===== src/rtl/lsu_mem_master_pkg.sv =====
// -----------------------------------------------------------------------------
// lsu_pkg
// Shared definitions for the load/store memory master: RV64 funct3 encodings,
// the position of the store flag in the 4-bit op, the FSM state enum and
// helpers that decode size, legality and alignment from an op.
// -----------------------------------------------------------------------------
package lsu_pkg;

    localparam logic [2:0] LSU_B  = 3'b000;
    localparam logic [2:0] LSU_H  = 3'b001;
    localparam logic [2:0] LSU_W  = 3'b010;
    localparam logic [2:0] LSU_D  = 3'b011;
    localparam logic [2:0] LSU_BU = 3'b100;
    localparam logic [2:0] LSU_HU = 3'b101;
    localparam logic [2:0] LSU_WU = 3'b110;

    localparam int LSU_STORE_BIT = 3;

    typedef enum logic [1:0] {
        ST_IDLE   = 2'd0,
        ST_ACCESS = 2'd1,
        ST_RESP   = 2'd2
    } lsu_state_e;

    // Byte-enable pattern for an access of the given size, before lane shift.
    function automatic logic [7:0] size_mask(input logic [2:0] funct3);
        logic [7:0] m;
        case (funct3)
            LSU_B, LSU_BU: m = 8'h01;
            LSU_H, LSU_HU: m = 8'h03;
            LSU_W, LSU_WU: m = 8'h0F;
            LSU_D:         m = 8'hFF;
            default:       m = 8'h00;
        endcase
        return m;
    endfunction

    // Stores have no unsigned variants, and funct3=111 is unused for both.
    function automatic logic is_illegal(input logic [3:0] op);
        return (op[2:0] == 3'b111) || (op[LSU_STORE_BIT] && op[2]);
    endfunction

    function automatic logic is_misaligned(input logic [2:0] funct3,
                                           input logic [2:0] offset);
        logic bad;
        case (funct3)
            LSU_H, LSU_HU: bad = offset[0];
            LSU_W, LSU_WU: bad = |offset[1:0];
            LSU_D:         bad = |offset;
            default:       bad = 1'b0;
        endcase
        return bad;
    endfunction

endpackage


===== src/rtl/lsu_mem_master_load_align.sv =====
// -----------------------------------------------------------------------------
// lsu_load_align
// Combinational load-data extraction: shifts the 8-byte-aligned read word
// down by the byte offset, keeps 8/16/32/64 bits and sign- or zero-extends.
//
// Ports:
//   i_word    64  aligned word read from memory
//   i_offset   3  byte offset of the access within the word
//   i_funct3   3  RISC-V load funct3
//   o_data    64  extended load result (0 for an unused funct3)
// -----------------------------------------------------------------------------
module lsu_load_align
    import lsu_pkg::*;
(
    input  logic [63:0] i_word,
    input  logic [2:0]  i_offset,
    input  logic [2:0]  i_funct3,
    output logic [63:0] o_data
);

    logic [63:0] w_shifted;

    assign w_shifted = i_word >> {i_offset, 3'b000};

    always_comb begin
        o_data = '0;
        case (i_funct3)
            LSU_B:  o_data = {{56{w_shifted[7]}},  w_shifted[7:0]};
            LSU_H:  o_data = {{48{w_shifted[15]}}, w_shifted[15:0]};
            LSU_W:  o_data = {{32{w_shifted[31]}}, w_shifted[31:0]};
            LSU_D:  o_data = w_shifted;
            LSU_BU: o_data = {56'd0, w_shifted[7:0]};
            LSU_HU: o_data = {48'd0, w_shifted[15:0]};
            LSU_WU: o_data = {32'd0, w_shifted[31:0]};
            default: o_data = '0;
        endcase
    end

endmodule


===== src/rtl/lsu_mem_master.sv =====
// -----------------------------------------------------------------------------
// lsu_mem_master
// Load/store initiator between EX and WB. Accepts one RV64 load/store per
// request handshake, drives the 64-bit memory port for MEM_LAT cycles,
// extracts load data and returns it on a valid/ready response channel.
//
// State | meaning
// ------+-------------------------------------------------------------
// IDLE  | ready for a request; bad requests jump straight to RESP
// ACCESS| memory port driven, counting MEM_LAT cycles
// RESP  | response held until the consumer takes it
//
// Ports:
//   i_clk, i_reset            clock, synchronous active-high reset
//   i_req_valid/o_req_ready   request handshake
//   i_req_op                  [3]=store, [2:0]=funct3
//   i_req_addr, i_req_wdata   byte address, right-aligned store data
//   o_resp_valid/i_resp_ready response handshake
//   o_resp_rdata, o_resp_err  extended load data, error flag
//   o_mem_*                   memory port (ce/we/addr/wdata/wmask)
//   i_mem_rdata               aligned read word
//
// MEM_LAT must be within 1..15 (4-bit cycle counter).
// -----------------------------------------------------------------------------
module lsu_mem_master
    import lsu_pkg::*;
#(
    parameter int MEM_LAT = 1
) (
    input  logic        i_clk,
    input  logic        i_reset,
    input  logic        i_req_valid,
    output logic        o_req_ready,
    input  logic [3:0]  i_req_op,
    input  logic [63:0] i_req_addr,
    input  logic [63:0] i_req_wdata,
    output logic        o_resp_valid,
    input  logic        i_resp_ready,
    output logic [63:0] o_resp_rdata,
    output logic        o_resp_err,
    output logic        o_mem_ce,
    output logic        o_mem_we,
    output logic [63:0] o_mem_addr,
    output logic [63:0] o_mem_wdata,
    output logic [7:0]  o_mem_wmask,
    input  logic [63:0] i_mem_rdata
);

    localparam logic [3:0] CNT_LAST = 4'(MEM_LAT - 1);

    lsu_state_e  r_state;
    lsu_state_e  w_next_state;

    logic [3:0]  r_op;
    logic [63:0] r_addr;
    logic [63:0] r_lane_wdata;
    logic [7:0]  r_lane_wmask;
    logic [3:0]  r_cnt;
    logic [63:0] r_resp_rdata;
    logic        r_resp_err;

    logic        w_accept;
    logic        w_req_bad;
    logic        w_req_store;
    logic        w_last;
    logic        w_is_store;
    logic [63:0] w_load_data;

    assign w_req_store = i_req_op[LSU_STORE_BIT];
    assign w_req_bad   = is_illegal(i_req_op) ||
                         is_misaligned(i_req_op[2:0], i_req_addr[2:0]);
    assign w_accept    = (r_state == ST_IDLE) && i_req_valid;
    assign w_last      = (r_cnt == CNT_LAST);
    assign w_is_store  = r_op[LSU_STORE_BIT];

    lsu_load_align u_load_align (
        .i_word   (i_mem_rdata),
        .i_offset (r_addr[2:0]),
        .i_funct3 (r_op[2:0]),
        .o_data   (w_load_data)
    );

    // State register
    always_ff @(posedge i_clk) begin
        if (i_reset) begin
            r_state <= ST_IDLE;
        end else begin
            r_state <= w_next_state;
        end
    end

    // Next-state logic
    always_comb begin
        w_next_state = r_state;
        case (r_state)
            ST_IDLE: begin
                if (i_req_valid) begin
                    w_next_state = w_req_bad ? ST_RESP : ST_ACCESS;
                end
            end
            ST_ACCESS: begin
                if (w_last) begin
                    w_next_state = ST_RESP;
                end
            end
            ST_RESP: begin
                if (i_resp_ready) begin
                    w_next_state = ST_IDLE;
                end
            end
            default: w_next_state = ST_IDLE;
        endcase
    end

    // Outputs: the memory port is fully gated outside ACCESS so it idles at 0.
    always_comb begin
        o_req_ready  = 1'b0;
        o_resp_valid = 1'b0;
        o_mem_ce     = 1'b0;
        o_mem_we     = 1'b0;
        o_mem_addr   = '0;
        o_mem_wdata  = '0;
        o_mem_wmask  = '0;
        case (r_state)
            ST_IDLE: o_req_ready = 1'b1;
            ST_ACCESS: begin
                o_mem_ce    = 1'b1;
                o_mem_we    = w_is_store;
                o_mem_addr  = {r_addr[63:3], 3'b000};
                o_mem_wdata = r_lane_wdata;
                o_mem_wmask = r_lane_wmask;
            end
            ST_RESP: o_resp_valid = 1'b1;
            default: o_req_ready = 1'b0;
        endcase
    end

    assign o_resp_rdata = r_resp_rdata;
    assign o_resp_err   = r_resp_err;

    // Request latch, access counter and response capture.
    always_ff @(posedge i_clk) begin
        if (i_reset) begin
            r_op         <= '0;
            r_addr       <= '0;
            r_lane_wdata <= '0;
            r_lane_wmask <= '0;
            r_cnt        <= '0;
            r_resp_rdata <= '0;
            r_resp_err   <= 1'b0;
        end else begin
            case (r_state)
                ST_IDLE: begin
                    if (w_accept) begin
                        r_op   <= i_req_op;
                        r_addr <= i_req_addr;
                        r_cnt  <= '0;
                        // Lane data/mask are built once here so the port is
                        // stable for every ACCESS cycle; loads present zeros.
                        if (w_req_store && !w_req_bad) begin
                            r_lane_wdata <= i_req_wdata << {i_req_addr[2:0], 3'b000};
                            r_lane_wmask <= size_mask(i_req_op[2:0]) << i_req_addr[2:0];
                        end else begin
                            r_lane_wdata <= '0;
                            r_lane_wmask <= '0;
                        end
                        r_resp_err <= w_req_bad;
                        if (w_req_bad) begin
                            r_resp_rdata <= '0;
                        end
                    end
                end
                ST_ACCESS: begin
                    r_cnt <= r_cnt + 4'd1;
                    if (w_last) begin
                        r_resp_rdata <= w_is_store ? 64'd0 : w_load_data;
                    end
                end
                default: begin
                end
            endcase
        end
    end

endmodule

===== config.mk =====
export PLATFORM = ihp-sg13g2
export DESIGN_NAME = lsu_mem_master
export DESIGN_NICKNAME = d
export VERILOG_FILES = /design/src/rtl/lsu_mem_master_pkg.sv /design/src/rtl/lsu_mem_master_load_align.sv /design/src/rtl/lsu_mem_master.sv
export SDC_FILE = /design/constraint.sdc
export NUM_CORES = 1
export LEC_CHECK = 0
export ABC_AREA = 1
export BUFFER_PORTS_ARGS = -buffer_cell sg13g2_buf_1
export CORE_AREA = 20 20 238 241
export DETAILED_ROUTE_END_ITERATION = 8
export DIE_AREA = 0 0 258 261
export PLACE_DENSITY = 0.87
export SLEW_MARGIN = 10
export SYNTH_ARGS = -nofsm -noshare
export SYNTH_HDL_FRONTEND = slang
export SYNTH_HIERARCHICAL = 1
export SYNTH_SLANG_ARGS = --single-unit

===== constraint.sdc =====
create_clock -name i_clk -period 1.7 [get_ports i_clk]
set_input_delay 0.085 -clock i_clk [delete_from_list [all_inputs] [get_ports i_clk]]
set_output_delay 0.085 -clock i_clk [all_outputs]
set_load 0.01 [all_outputs]

==> summary.md <==
| Metric | Value |
|---|---|
| Status | finished clean |
| Power per cell area | around 440 mW/mm² |
| Yosys cell types | 32 |
| # setup viols final | 0 |
| Port-buffer cells | between 400 and 500 |
| Most Crowded Layer GR | Metal2 |
| Worst EP required | ~1.9 ns |
| Metal4 GRT Util | 0.0197 |
| CTS Buffer Depth | 3 |
| Worst EP arrival | ~1.8 ns |
| Vias | ~18,000 |
| Die width | ~260 µm |
| Startpoint types | flop |
| Compound-Gate Fraction of Synth Area | 0.149 |
| Post-synthesis simple-gate area fraction | 0.348 |
| CTS tree | done |
| Worst Max-Slew Pin Slew | between 0.4 and 0.5 ns |
| Tap cells | 0 |
| First-pass GRT wire length | around 110,000 µm |
| Syn Area/Cell | 12.4 µm² |
| Vias per inst | 5.96 |
| Routed Antenna Nets | 0 |
| Yosys top cell by area | dfrbpq_1 |
| CTS Buf Count | 32 |
| Site Rows | 57 |
| Total grt overflow | 0 |
| Reg clk slew, reported paths | 0.03 ns |
| Pins Over Slew Limit | 0 |
| Area grow syn2layout | 28.2% |
| Final Hold Slack | ~0.055 ns |
| HPWL after DPL | between 60,000 and 70,000 µm |
| Worst slew margin | 0.829 |
| Synth Warn # | 4 |
| Worst-path maximum fanout | 8 |
| Achievable Freq | ~620 MHz |
| Top cells by count, synth | nand2_1, nor2_1, a21oi_1, dfrbpq_1, o21ai_1 |
| CP Capture Type | flop |
| Largest cells by area after synthesis | dfrbpq_1, nand2_1, a21oi_1, nor2_1, o21ai_1 |
| Sequential share of the synthesized area | 0.393 |
| Final core occ | 0.720 |
| Metal2 WL | between 30,000 and 40,000 µm |
| Max-fanout violation count | 0 |
| DR iter-0 viols | around 1,600 |
| Share of cells above drive strength 1 | 0.0354 |
| VDD IR-drop max | about 10 mV |
| Die ar. | between 0.06 and 0.07 mm² |
| First-pass iteration count of the detailed router | 5 |
| Synth Register Bits | about 210 |
| Initial antenna violation count | 0 |
| Metal3 Usage GRT | 0.200 |
| Synth top area share | 0.393 |
| Starting Density | 0.562 |
| Die H | between 200 and 300 µm |
| Syn Std Cell Area | between 0.02 and 0.03 mm² |
| Worst skew pair latency | roughly 0.3 ns |
| Post-synthesis xor/xnor area fraction | 0 |
| Post-Synthesis Cells | around 2,100 |
| # diodes | 0 |
| Final Hold Viols | 0 |
| Layout Nets | 3,142 |
| Clock skew | a little over 0.008 ns |
| Count leader, synth | nand2_1 |
| Average routed wire per standard cell | approximately 26 µm |
| Max-Cap Viols | 0 |
| Leak | 1000 nW |
| GPL Wtd Cong | between 0.6 and 0.7 |
| Remaining DRCs | 0 |
| Post-route clock period utilization | 0.945 |
| Global-route track usage on Metal2 | 0.365 |
| Total track usage | 0.142 |
| Final Critical Period | 1.61 ns |
| Design Power | between 0.01 and 0.015 W |
| I/O pin total | 405 |
| Core ar. | approximately 0.047 mm² |
| Number of clock sinks | 211 |
| Main combinational cell family by area after synthesis | simple AND/OR/NAND/NOR gates |
| Vias in the first global route | between 15,000 and 20,000 |
| Pin count of the biggest net entering global routing | 9 |
| Worst min-delay path class | in2reg |
| Top FF cell, synth | dfrbpq_1 |
| Metal4 routed WL | around 8200 µm |
| Post-Route WL | between 70,000 and 80,000 µm |
| Metal3 WL post-DR | 29,900 µm |
| H-tree Lvls | 2 |
| Critical path class | reg2reg |
| Mux cell area share after synthesis | 0.00827 |
| Root Buffer | buf_8 |
==> cells by family (layout without fill, tap and decap cells) <==
| logic type | after synthesis | in the layout |
|---|---|---|
| muxes | 12 | 12 |
| other | 2 | 214 |
| buffers and inverters | 341 | 942 |
| DFF | 211 | 211 |
| and+or+nand+nor | 1135 | 1135 |
| AOI/OAI and AO/OA | 428 | 428 |
==> power breakdown <==
| part | switching (W) | internal (W) | total, W |
|---|---|---|---|
| sequential | 0.000157 | 0.00735 | 0.00751 |
| combinational | 0.00196 | 0.00117 | 0.00313 |
| clock | 0.00146 | 0.00268 | 0.00414 |
==> worst max-delay path: stages, from the launching register on <==
cell and delay [ns]:
dfrbpq_1 0.25, inv_4 0.07, buf_1 0.17, buf_1 0.19, buf_1 0.19, o21ai_1 0.13, nand2_1 0.05, nand2_1 0.05
a21oi_1 0.09, nand2_1 0.07, nand3_1 0.06, nand2_1 0.09, nor2_1 0.06
==> cell type report <==
type / count / area (µm²)
multi-input combinational: 1575 / 13300
inverter: 155 / 882
clock buffer: 34 / 1430
sequential: 211 / 10300
tie: 214 / 1550
timing repair buffer: 753 / 6230
fill: 2310 / 13100
==> through the flow <==
stage,area [µm²],setup slack [ns],std cells,TNS (ns)
after global routing,33700,-0.0108,2942,-0.0225
after CTS,33700,0.00129,2936,0
after floorplan,27900,0.472,2341,0
after detailed placement,31200,0.0292,2841,0
final,33700,0.0940,2942,0
after global placement,31200,0.101,2841,0
==> placed cells by master (no fill, tap or decap), drive strengths merged, types with 5 or more instances in the layout <==
| cell | netlist | routed |
|---|---|---|
| buf | 186 | 726 |
| nand2 | 458 | 458 |
| nor2 | 259 | 259 |
| a21oi | 224 | 224 |
| tiehi | 1 | 211 |
| dfrbpq | 211 | 211 |
| o21ai | 193 | 193 |
| nand3 | 155 | 155 |
| inv | 155 | 155 |
| nor2b | 111 | 111 |
| nand2b | 62 | 62 |
| dlygate4sd3 | 0 | 61 |
| nand4 | 39 | 39 |
| nor3 | 27 | 27 |
| and2 | 15 | 15 |
| mux2 | 12 | 12 |
| a21o | 9 | 9 |
| and3 | 5 | 5 |
==> final timing paths <==
path	start	to	slack [ns]	cells past startpoint
hold / removal	i_req_op[2]	r_op[2]	0.05	3
hold reg to reg	r_addr[42]	r_addr[42]	0.29	2
setup reg to reg	r_addr[1]	o_resp_rdata[0]	0.09	12
setup / recovery	r_addr[1]	o_resp_rdata[0]	0.09	12
==> per-layer routing <==
metal	part of all wire	vias to the layer above
Metal1	-	8457
Metal2	0.49	7895
Metal3	0.40	1146
Metal4	0.11	32
Metal5	0.0017	-
==> state kept, by name (all words and copies together) (netlist names) <==
signal	count
r_state	2
r_addr	64
o_resp_err	1
o_resp_rdata	64
r_op	4
r_lane_wmask	8
r_cnt	4
r_lane_wdata	64
==> repair_timing <==
item                       in CTS  in global routing
hold buffers                   61                  0
resized for setup               5                 19
pin swaps                       0                  3
hold endpoints to repair       61                  0
setup buffers                   0                  6
setup endpoints to repair      40                 88
(Power assumes the default switching activity.)
